--- config.mk ---
export PLATFORM = ihp-sg13g2
export DESIGN_NAME = llpm_channel_fifo
export DESIGN_NICKNAME = d
export VERILOG_FILES = /design/src/rtl/llpm_channel_fifo.sv
export SDC_FILE = /design/constraint.sdc
export NUM_CORES = 1
export LEC_CHECK = 0
export BUFFER_PORTS_ARGS = -buffer_cell sg13g2_buf_1
export CORE_MARGIN = 25
export CORE_UTILIZATION = 61
export DETAILED_ROUTE_END_ITERATION = 10
export GPL_ROUTABILITY_DRIVEN = 0
export GPL_TIMING_DRIVEN = 0
export PLACE_DENSITY = 0.86
export SETUP_SLACK_MARGIN = 0.15
export SLEW_MARGIN = 30
export SYNTH_ARGS = -nofsm -noshare
export SYNTH_HDL_FRONTEND = slang
export SYNTH_SLANG_ARGS = --single-unit
--- constraint.sdc ---
create_clock -name clk -period 2.85 [get_ports clk]
set_clock_uncertainty 0.05 [all_clocks]
set_input_delay 0.1425 -clock clk [delete_from_list [all_inputs] [get_ports clk]]
set_output_delay 0.1425 -clock clk [all_outputs]
set_load 0.005 [all_outputs]
--- src/rtl/llpm_channel_fifo.sv ---
// Registered FIFO for one LLPM channel.
// Breaks select data/backpressure paths; all outputs come from state.
module llpm_channel_fifo #(
  parameter int Width      = 8,
  parameter int Depth      = 4,
  parameter int CLog2Depth = 2
) (
  input  logic                  clk,
  input  logic                  reset,
  input  logic [Width-1:0]      x,
  input  logic                  x_valid,
  output logic                  x_bp,
  output logic [Width-1:0]      a,
  output logic                  a_valid,
  input  logic                  a_bp,
  output logic [CLog2Depth:0]   count
);

  localparam logic [CLog2Depth:0] Full = (CLog2Depth+1)'(Depth);

  logic [Width-1:0]      mem [Depth];
  logic [CLog2Depth-1:0] wr_ptr;
  logic [CLog2Depth-1:0] rd_ptr;
  logic                  push;
  logic                  pop;

  assign x_bp    = (count == Full);
  assign a_valid = (count != '0);
  assign a       = mem[rd_ptr];

  assign push = x_valid & ~x_bp;
  assign pop  = a_valid & ~a_bp;

  // Storage is not reset; a push on a reset edge is dropped.
  always_ff @(posedge clk) begin
    if (push && !reset) begin
      mem[wr_ptr] <= x;
    end
  end

  always_ff @(posedge clk) begin
    if (reset) begin
      wr_ptr <= '0;
      rd_ptr <= '0;
      count  <= '0;
    end else begin
      if (push) begin
        wr_ptr <= wr_ptr + 1'b1;
      end
      if (pop) begin
        rd_ptr <= rd_ptr + 1'b1;
      end
      case ({push, pop})
        2'b10:   count <= count + 1'b1;
        2'b01:   count <= count - 1'b1;
        default: count <= count;
      endcase
    end
  end

endmodule

==> reports/results.tsv, run 1 <==
metric	value	unit
dpl hpwl	4195	um
Hold Crit Depth	2	
crit start category	register	
final hold violations	0	
Critical R2R Launch	count[1]$_SDFFE_PP0P_	
H-tree depth	3	
n_diodes	0	
Max Fclk	0.7222	GHz
vias	1241	
FF-to-FF setup slack	1.47	ns
RSZ-0062 raised after global routing	no	
post-layout minimum cycle time	1.385	ns
final core utilization	77.05	%
Residual DRC	0	
Final setup viols	0	
PwrDens	345.9	nW/um^2
CP Max Fanout	8	
Core ar.	5343	sq um
cell area after synthesis	3447	sq um
Post-CTS Resized	0	
FF+latch count, synth	41	
placed insts	205	
max-fanout violation count	0	
CP arrival	1.44	ns
Area contributors post-synth	dfrbpq_1, mux2_1, mux4_1	
grt ovf	0	
Routed Metal2 length	3269	um
setup fix buffers added after clock tree synthesis	0	
critical path class	reg2reg	
final-stage net count	228	
row cnt	19	
relative slew slack	83.08	%
GRT Overall Usage	5.339	%
Worst-Skew Late Latency	0.23	ns
pin count of the biggest net entering global routing	9	
I/O Buffers	23	
total power	1.424	mW
share of cells above drive strength 1	8.145	%
CP Cell Sequence	buf_16 > buf_1 > o21ai_1 > nor3_2 > buf_1 > mux2_1	
register area	2009	sq um
wire per inst	25.36	um
Tightest Pin Transition	0.4242	ns
Final Non-Filler Cells	221	
Vias/cell	5.615	
Synth Area per Inst	25.35	sq um
yosys warns	1	
fin. max-slew vios	0	
Critical Path Sink Type	register	
setup_tns	0	ns
Hold WS	0.02621	ns
pre-CTS WS	1.446	ns
CTS root buf	buf_4	
Worst path max stage delay	0.26	ns
Crit path max-delay family	buffers and inverters	
hold crit path type	in2reg	
Die ar.	15670	sq um
cell count after synthesis	136	
R2R cell count	6	
commonest non-fill, non-tap cells in the layout	dfrbpq_1, tiehi, buf_1, mux2_1, inv_1	
largest area contributor in the netlist	dfrbpq_1	
Die Width	125.2	um
endpoint of the worst hold path	count[2]$_SDFFE_PP0P_	
Final Worst Setup Slack	1.465	ns
vias in the first global route	1319	
Multi-input gate area	1321	sq um
# Taps	0	
clock buffer depth	2	
Metal4 WL post-DR	169	um
Leakage	103.9	nW
highest-delay cell along the critical path	buf_1	
global-route wire length before repair	8928	um
CTS Buf Count	9	
maximum capacitance violations	0	
WL Metal3	2165	um
initial DRC count	85	
hold wc startpoint	reset	
CTS tree	built	
DRT Pass-1 Iters	4	
final instance area	4117	sq um
Starting Density	64.52	%
die height	125.2	um
CP bufs+invs	3	
number of antenna violations at the first check in global routing	0	
Clock Pin Slew Worst Setup and Hold Paths	0.05	ns
critical path required time	2.91	ns
top cell type's share of synthesized area	58.26	%
critical path's most frequent cell	buf_1	
post-place instance area	3948	sq um
Max rail drop VDD	2.839	mV
hold_buf cts	0	
filler cell count	203	
clock sinks	41	
distinct cell type count of the synthesized netlist	28	
final period utilization	48.59	%
io pins	25	
DRT antenna net count	0	
final wirelength	5605	um
terminus of the critical flop-to-flop path	mem[1][0]$_DFFE_PP_	
CP Depth	6	
status	finished, final reports clean	
synthesis-to-finish area growth	19.42	%
Seq/Total Area, Yosys	58.26	%
## per-layer routing
layer,GRT usage (%),vias to the layer above,share of wire [%]
Metal5,0,-,0
Metal4,0,0,3.0
Metal1,-,657,-
Metal3,7.380,25,39
Metal2,14.87,559,58
## synth_stat cells, drive strengths merged
cell type / count
and2: 1
or3: 2
nand2b: 3
nor3: 5
nand3: 3
or2: 2
nor2b: 3
or4: 2
tiehi: 1
xnor2: 1
o21ai: 6
inv: 3
nor2: 6
nand4: 1
buf: 7
a21oi: 6
xor2: 1
dfrbpq: 41
nand2: 2
mux2: 32
mux4: 8
## cell families (layout without fill, tap and decap cells)
group / Yosys count / after routing / share of synthesized area [%]
other: 1 / 41 / 0.2105
buffers and inverters: 10 / 55 / 3.211
XOR/XNOR: 2 / 2 / 0.8421
AO/OA/AOI/OAI: 12 / 12 / 3.158
AND/OR/NAND/NOR: 30 / 30 / 8.632
flip-flops: 41 / 41 / 58.26
multiplexers: 40 / 40 / 25.68
## how the worst max path moves through the flow
stage / startpoint / end / slack, ns
floorplan: count[0]$_SDFFE_PP0P_ / mem[1][0]$_DFFE_PP_ / 1.73
global placement: count[0]$_SDFFE_PP0P_ / mem[1][5]$_DFFE_PP_ / 1.56
detailed placement: count[1]$_SDFFE_PP0P_ / mem[1][0]$_DFFE_PP_ / 1.45
CTS: count[1]$_SDFFE_PP0P_ / mem[1][0]$_DFFE_PP_ / 1.43
global route: count[1]$_SDFFE_PP0P_ / mem[1][0]$_DFFE_PP_ / 1.35
finish: count[1]$_SDFFE_PP0P_ / mem[1][0]$_DFFE_PP_ / 1.47
## power breakdown
| group | switching (mW) | internal [mW] |
|---|---|---|
| logic | 0.0641 | 0.112 |
| registers | 0.0449 | 0.948 |
| clock network | 0.131 | 0.123 |
## registers in the layout (all words and copies together), names as in the netlist, named ones only
| register | flops |
|---|---|
| wr_ptr | 2 |
| mem | 32 |
| count | 3 |
| rd_ptr | 2 |
## area by class of cell
cell class	instances	area share, %
plain buffers	7	2.292
clock buffers	9	3.173
clock inverters	7	0.9255
inverters	3	0.3967
multi-input cells	84	32.08
flip-flops and latches	41	48.79
tie cells	41	7.228
repair buffers	29	5.112
## worst reg2reg max path, stage by stage (launching register included)
cell and delay, ns:
dfrbpq_1 0.23, buf_16 0.09, buf_1 0.14, o21ai_1 0.17, nor3_2 0.11, buf_1 0.26
mux2_1 0.23
Power figures use the tool's default switching activity.
==> run 2, diff against run 1 <==
--- a/config.mk
+++ b/config.mk
@@ -5,13 +5,14 @@
 export SDC_FILE = /design/constraint.sdc
 export NUM_CORES = 1
 export LEC_CHECK = 0
+export ABC_AREA = 1
 export BUFFER_PORTS_ARGS = -buffer_cell sg13g2_buf_1
 export CORE_MARGIN = 25
-export CORE_UTILIZATION = 61
+export CORE_UTILIZATION = 57
 export DETAILED_ROUTE_END_ITERATION = 10
 export GPL_ROUTABILITY_DRIVEN = 0
 export GPL_TIMING_DRIVEN = 0
-export PLACE_DENSITY = 0.86
+export PLACE_DENSITY = 0.81
 export SETUP_SLACK_MARGIN = 0.15
 export SLEW_MARGIN = 30
 export SYNTH_ARGS = -nofsm -noshare
==> constraint.sdc (replaced) <==
create_clock -name clk -period 1.5 [get_ports clk]
set_clock_uncertainty 0.05 [all_clocks]
set_input_delay 0.075 -clock clk [delete_from_list [all_inputs] [get_ports clk]]
set_output_delay 0.075 -clock clk [all_outputs]
set_load 0.005 [all_outputs]
==> run 2 against run 1 <==
  * Via count up 35%
  * Sequential share of layout area down 1.7 points
  * Core utilization is 4.4 points lower
  * Total power grew 120%
  * Non-clock buffer count grew 10
  * Combinational power grew to 3.7 times the previous value
  * Setup slack worse by 1.2 ns
  * Critical path type is now reg2out
  * Critical endpoint is now a[6]
  * Largest cell class unchanged
  * Largest power group unchanged
  * Highest routed layer is now Metal5
==> reports/results.tsv, run 2 <==
metric	value	unit
CP arrival	1.12	ns
global-route wire length before repair	9777	um
vias	1680	
final core utilization	72.62	%
io pins	25	
final period utilization	83.17	%
NetSw	0.7549	mW
hold crit path type	in2reg	
Vias/cell	5.385	
Final Non-Filler Cells	312	
vias in the first global route	1576	
final-stage net count	319	
Clock Pin Slew Worst Setup and Hold Paths	0.05	ns
Comb pwr share	20.4	%
share of cells above drive strength 1	10.90	%
critical path class	reg2out	
clock buffer depth	2	
setup_tns	0	ns
n_diodes	0	
# Taps	0	
die height	128.6	um
CP Max Fanout	8	
I/O Buffers	24	
register name with the most flops	mem	
H-tree depth	3	
top cell type's share of synthesized area	56.98	%
relative slew slack	91.94	%
clock sinks	41	
GRT Overall Usage	5.543	%
Starting Density	59.97	%
final hold violations	0	
max-fanout violation count	0	
FF+latch count, synth	41	
Die ar.	16550	sq um
filler cell count	293	
Multi-input gate area	1248	sq um
post-layout minimum cycle time	1.248	ns
post-place instance area	4041	sq um
cell area after synthesis	3525	sq um
RSZ-0062 raised after global routing	no	
largest area contributor in the netlist	dfrbpq_1	
critical path required time	1.37	ns
synthesis-to-finish area growth	21.10	%
register area	2010	sq um
Synth top cells by count	nand2_1, dfrbpq_1, o21ai_1	
Leakage	119.2	nW
wire per inst	20.62	um
Area contributors post-synth	dfrbpq_1, nand2_1, o21ai_1	
CTS Buf Count	9	
initial DRC count	116	
part of the power in registers	64.1	%
crit start category	register	
row cnt	20	
dpl hpwl	4736	um
pin count of the biggest net entering global routing	9	
Critical Path Sink Type	primary output	
Core ar.	5879	sq um
status	finished, final reports clean	
Seq/Total Area, Yosys	56.98	%
maximum capacitance violations	0	
CTS tree	built	
Sw Share	23.85	%
final instance area	4269	sq um
placed insts	291	
DRT antenna net count	0	
Int Power	2.410	mW
total power	3.165	mW
PwrDens	741.3	nW/um^2
final wirelength	6434	um
distinct cell type count of the synthesized netlist	23	
Die Width	128.6	um
most common cell after layout, fill and taps aside	nand2_1	
top-count cell post-synth	nand2_1	
Tightest Pin Transition	0.2020	ns
cell count after synthesis	220	
grt ovf	0	
commonest non-fill, non-tap cells in the layout	nand2_1, tiehi, dfrbpq_1	
fin. max-slew vios	0	
Final setup viols	0	
Final Worst Setup Slack	0.2525	ns
clock share of power	15.5	%
pre-CTS WS	0.1668	ns
Residual DRC	0	
ys flop type	dfrbpq_1	
Worst-Skew Late Latency	0.23	ns
number of antenna violations at the first check in global routing	0	
Hold WS	0.02313	ns
largest registers	mem (32), count (3)	
Max rail drop VDD	6.372	mV
Largest register FFs	32	
DRT Pass-1 Iters	4	
yosys warns	1	
CTS root buf	buf_4	
Max Fclk	0.8016	GHz
Synth Area per Inst	16.02	sq um
-- run 2: cell types whose count changed after synthesis, moves of 8 or more --
| cell | before | now |
|---|---|---|
| a22oi_1 | 0 | 8 |
| nand2_1 | 2 | 57 |
| a21oi_1 | 6 | 20 |
| mux2_1 | 32 | 0 |
| mux4_1 | 8 | 0 |
| o21ai_1 | 6 | 34 |
| inv_1 | 3 | 22 |
-- run 2: repair_timing --
item,in CTS,in global routing
resized for setup,3,7
pin swaps,1,0
endpoints found under the setup margin,8,26
hold buffers,0,0
setup buffers,1,4
-- run 2: cell type report --
cell class,count,area share [%]
Buffer,10,3.187
Tie cell,41,6.970
Timing Repair Buffer,36,6.417
Clock inverter,7,0.8925
Inverter,23,3.145
Clock buffer,9,3.060
Sequential cell,41,47.09
Multi-Input combinational cell,145,29.24
-- run 2: worst paths after layout --
path | startpoint | end | slack (ns) | cells past startpoint
worst max-delay path | register | a[6] | 0.25 | 6
worst min-delay path | x[4] | mem[1][4]$_DFFE_PP_ | 0.02 | 3
worst max register to register | count[1]$_SDFFE_PP0P_ | mem[3][3]$_DFFE_PP_ | 0.27 | 8
worst min register to register | mem[1][0]$_DFFE_PP_ | mem[1][0]$_DFFE_PP_ | 0.24 | 2
-- run 2: power groups by stage --
| stage | clock (mW) | combinational, mW | sequential, mW |
|---|---|---|---|
| floorplan | 0 | 0.422 | 2.01 |
| global placement | 0 | 0.601 | 2.04 |
| detailed placement | 0 | 0.632 | 2.04 |
| CTS | 0.500 | 0.642 | 2.02 |
| global route | 0.539 | 0.736 | 2.05 |
| finish | 0.491 | 0.646 | 2.03 |
-- run 2: cells by family after synthesis --
family,synth area share [%]
compound gates,16.77
xor+xnor,0.4118
buf+inv,7.412
flops,56.98
other cells,0.2059
simple gates,18.22
-- run 2: metal layers --
metal / track usage (%) / routed length (um) / up-vias
Metal5: 0 / 30 / -
Metal4: 0 / 249 / 2
Metal3: 8.273 / 2777 / 44
Metal2: 14.64 / 3377 / 740
Metal1: - / - / 894
-- run 2: critical path, cell delays in order (launching register included) --
cell	delay, ns
dfrbpq_1	0.18
buf_1	0.08
buf_1	0.19
inv_2	0.16
a21oi_1	0.11
a22oi_1	0.09
buf_1	0.09
==> run 3, diff against run 2 <==
==> constraint.sdc (replaced) <==
create_clock -name clk -period 1.3 [get_ports clk]
set_clock_uncertainty 0.05 [all_clocks]
set_input_delay 0.065 -clock clk [delete_from_list [all_inputs] [get_ports clk]]
set_output_delay 0.065 -clock clk [all_outputs]
set_load 0.005 [all_outputs]
==> run 3 against run 2 <==
  * Non-clock buffer count up 6
  * Clock-buffer cell count is the same
  * Die area unchanged
  * Final area rose by 3.6%
  * First-iteration DRC count increased by 1.7%
  * Total power grew 19%
  * Largest cell class unchanged
  * Largest power group unchanged
==> reports/results.tsv, run 3 (synthesized netlist as in run 2, its figures left out) <==
metric	value	unit
highest-delay cell along the critical path	dfrbpq_2	
wire per inst	21.32	um
CP Cell Sequence	nor2_2 > nand2_2 > nand2_2 > nor2_2 > nand2_2 > buf_4 > buf_4 > o21ai_1	
endpoint of the worst hold path	mem[1][4]$_DFFE_PP_	
Clock Pin Slew Worst Setup and Hold Paths	0.05	ns
hold_buf cts	0	
H-tree depth	3	
Worst path max stage delay	0.22	ns
Starting Density	59.97	%
most common cell after layout, fill and taps aside	nand2_1	
CTS Buf Count	9	
crit start category	register	
final-stage net count	325	
pin count of the biggest net entering global routing	9	
number of antenna violations at the first check in global routing	0	
die height	128.6	um
PwrDens	852.3	nW/um^2
n_diodes	0	
relative slew slack	92.82	%
io pins	25	
total power	3.770	mW
Metal4 WL post-DR	360	um
post-place instance area	4041	sq um
maximum capacitance violations	0	
final hold violations	0	
CP Max Fanout	8	
CP bufs+invs	2	
pre-CTS WS	-0.03322	ns
I/O Buffers	24	
RSZ-0062 raised after global routing	yes	
Hold Crit Depth	3	
status	finished, final reports clean	
Core ar.	5879	sq um
Critical Path Sink Type	register	
DRT antenna net count	0	
share of cells above drive strength 1	13.52	%
row cnt	20	
hold crit path type	in2reg	
FF-to-FF setup slack	0.21	ns
clock buffer depth	2	
GRT Overall Usage	5.662	%
Worst-Skew Late Latency	0.23	ns
Final setup viols	0	
R2R cell count	8	
Routed Metal2 length	3567	um
fin. max-slew vios	0	
final period utilization	84.08	%
final instance area	4424	sq um
grt ovf	0	
CP arrival	1.13	ns
Vias/cell	5.434	
terminus of the critical flop-to-flop path	mem[3][7]$_DFFE_PP_	
# Taps	0	
vias in the first global route	1595	
global-route wire length before repair	9957	um
Crit path max-delay family	simple AND/OR/NAND/NOR gates	
largest registers	mem (32), count (3)	
critical path required time	1.34	ns
commonest non-fill, non-tap cells in the layout	nand2_1, tiehi, dfrbpq_1	
max-fanout violation count	0	
dpl hpwl	4736	um
Residual DRC	0	
Die Width	128.6	um
Leakage	115.2	nW
CTS tree	built	
Final Worst Setup Slack	0.2070	ns
CTS root buf	buf_4	
highest routed metal layer	Metal5	
Largest register FFs	32	
critical path's most frequent cell	nand2_2	
final wirelength	6781	um
setup_tns	0	ns
register name with the most flops	mem	
post-layout minimum cycle time	1.093	ns
clock sinks	41	
synthesis-to-finish area growth	25.48	%
final core utilization	75.25	%
initial DRC count	118	
hold wc startpoint	x[4]	
vias	1728	
WL Metal3	2841	um
DRT Pass-1 Iters	4	
Die ar.	16550	sq um
Tightest Pin Transition	0.1800	ns
critical path class	reg2reg	
Max Fclk	0.9149	GHz
Critical R2R Launch	count[1]$_SDFFE_PP0P_	
Max rail drop VDD	5.634	mV
## run 3: changes by cell type in the layout (fill, tap and decap cells not counted), sizes merged
cell / change
buf: +6
## run 3: report_power, final
part | total [mW] | switching [mW] | internal, mW
Sequential | 2.34 | 0.132 | 2.21
Combinational | 0.858 | 0.470 | 0.388
Clock | 0.570 | 0.299 | 0.271
Total | 3.77 | 0.901 | 2.87
## run 3: metal layers
| layer | vias to the layer above | global-route usage [%] |
|---|---|---|
| Metal1 | 903 | - |
| Metal2 | 757 | 15.02 |
| Metal3 | 65 | 8.295 |
| Metal4 | 3 | 0.1441 |
| Metal5 | - | 0 |
## run 3: timing repair
| action | in CTS | in global routing |
|---|---|---|
| cloned | 0 | 0 |
| endpoints found under the setup margin | 33 | 33 |
| resized for setup | 19 | 15 |
| pin swaps | 2 | 2 |
| setup buffers | 3 | 8 |
## run 3: final cells by class
class | count | area, sq um
plain buffers | 10 | 177.8
clock buffers | 9 | 130.6
clock inverters | 7 | 38.10
fillers | 272 | 1455
inverters | 23 | 137.9
multi-input cells | 145 | 1248
flip-flops and latches | 41 | 2014
tie cells | 41 | 297.6
repair buffers | 42 | 379.2
## run 3: how the worst max path moves through the flow
stage / slack (ns) / depth (start not counted) / start / to
floorplan: 0.34 / 7 / count[0]$_SDFFE_PP0P_ / mem[1][0]$_DFFE_PP_
global placement: 0.20 / 7 / count[0]$_SDFFE_PP0P_ / mem[1][6]$_DFFE_PP_
detailed placement: -0.03 / 8 / count[0]$_SDFFE_PP0P_ / mem[1][6]$_DFFE_PP_
CTS: 0.15 / 6 / register / a[0]
global route: 0.11 / 8 / count[1]$_SDFFE_PP0P_ / mem[1][6]$_DFFE_PP_
finish: 0.21 / 8 / count[1]$_SDFFE_PP0P_ / mem[3][7]$_DFFE_PP_
## run 3: worst reg2reg max path, delay by kind of cell, from the launching register on
kind	cells	stage delay [ns]
DFF	1	0.22
AOI/OAI and AO/OA	1	0.10
and+or+nand+nor	5	0.40
buffers and inverters	2	0.20
## run 3: through the flow
stage          std cells  hold WS (ns)
6_report             318       0.01544
3_5_place_dp         291        0.2318
2_1_floorplan        260       0.06772
5_1_grt              318       0.01190
3_3_place_gp         284        0.2281
4_1_cts              310       0.01108
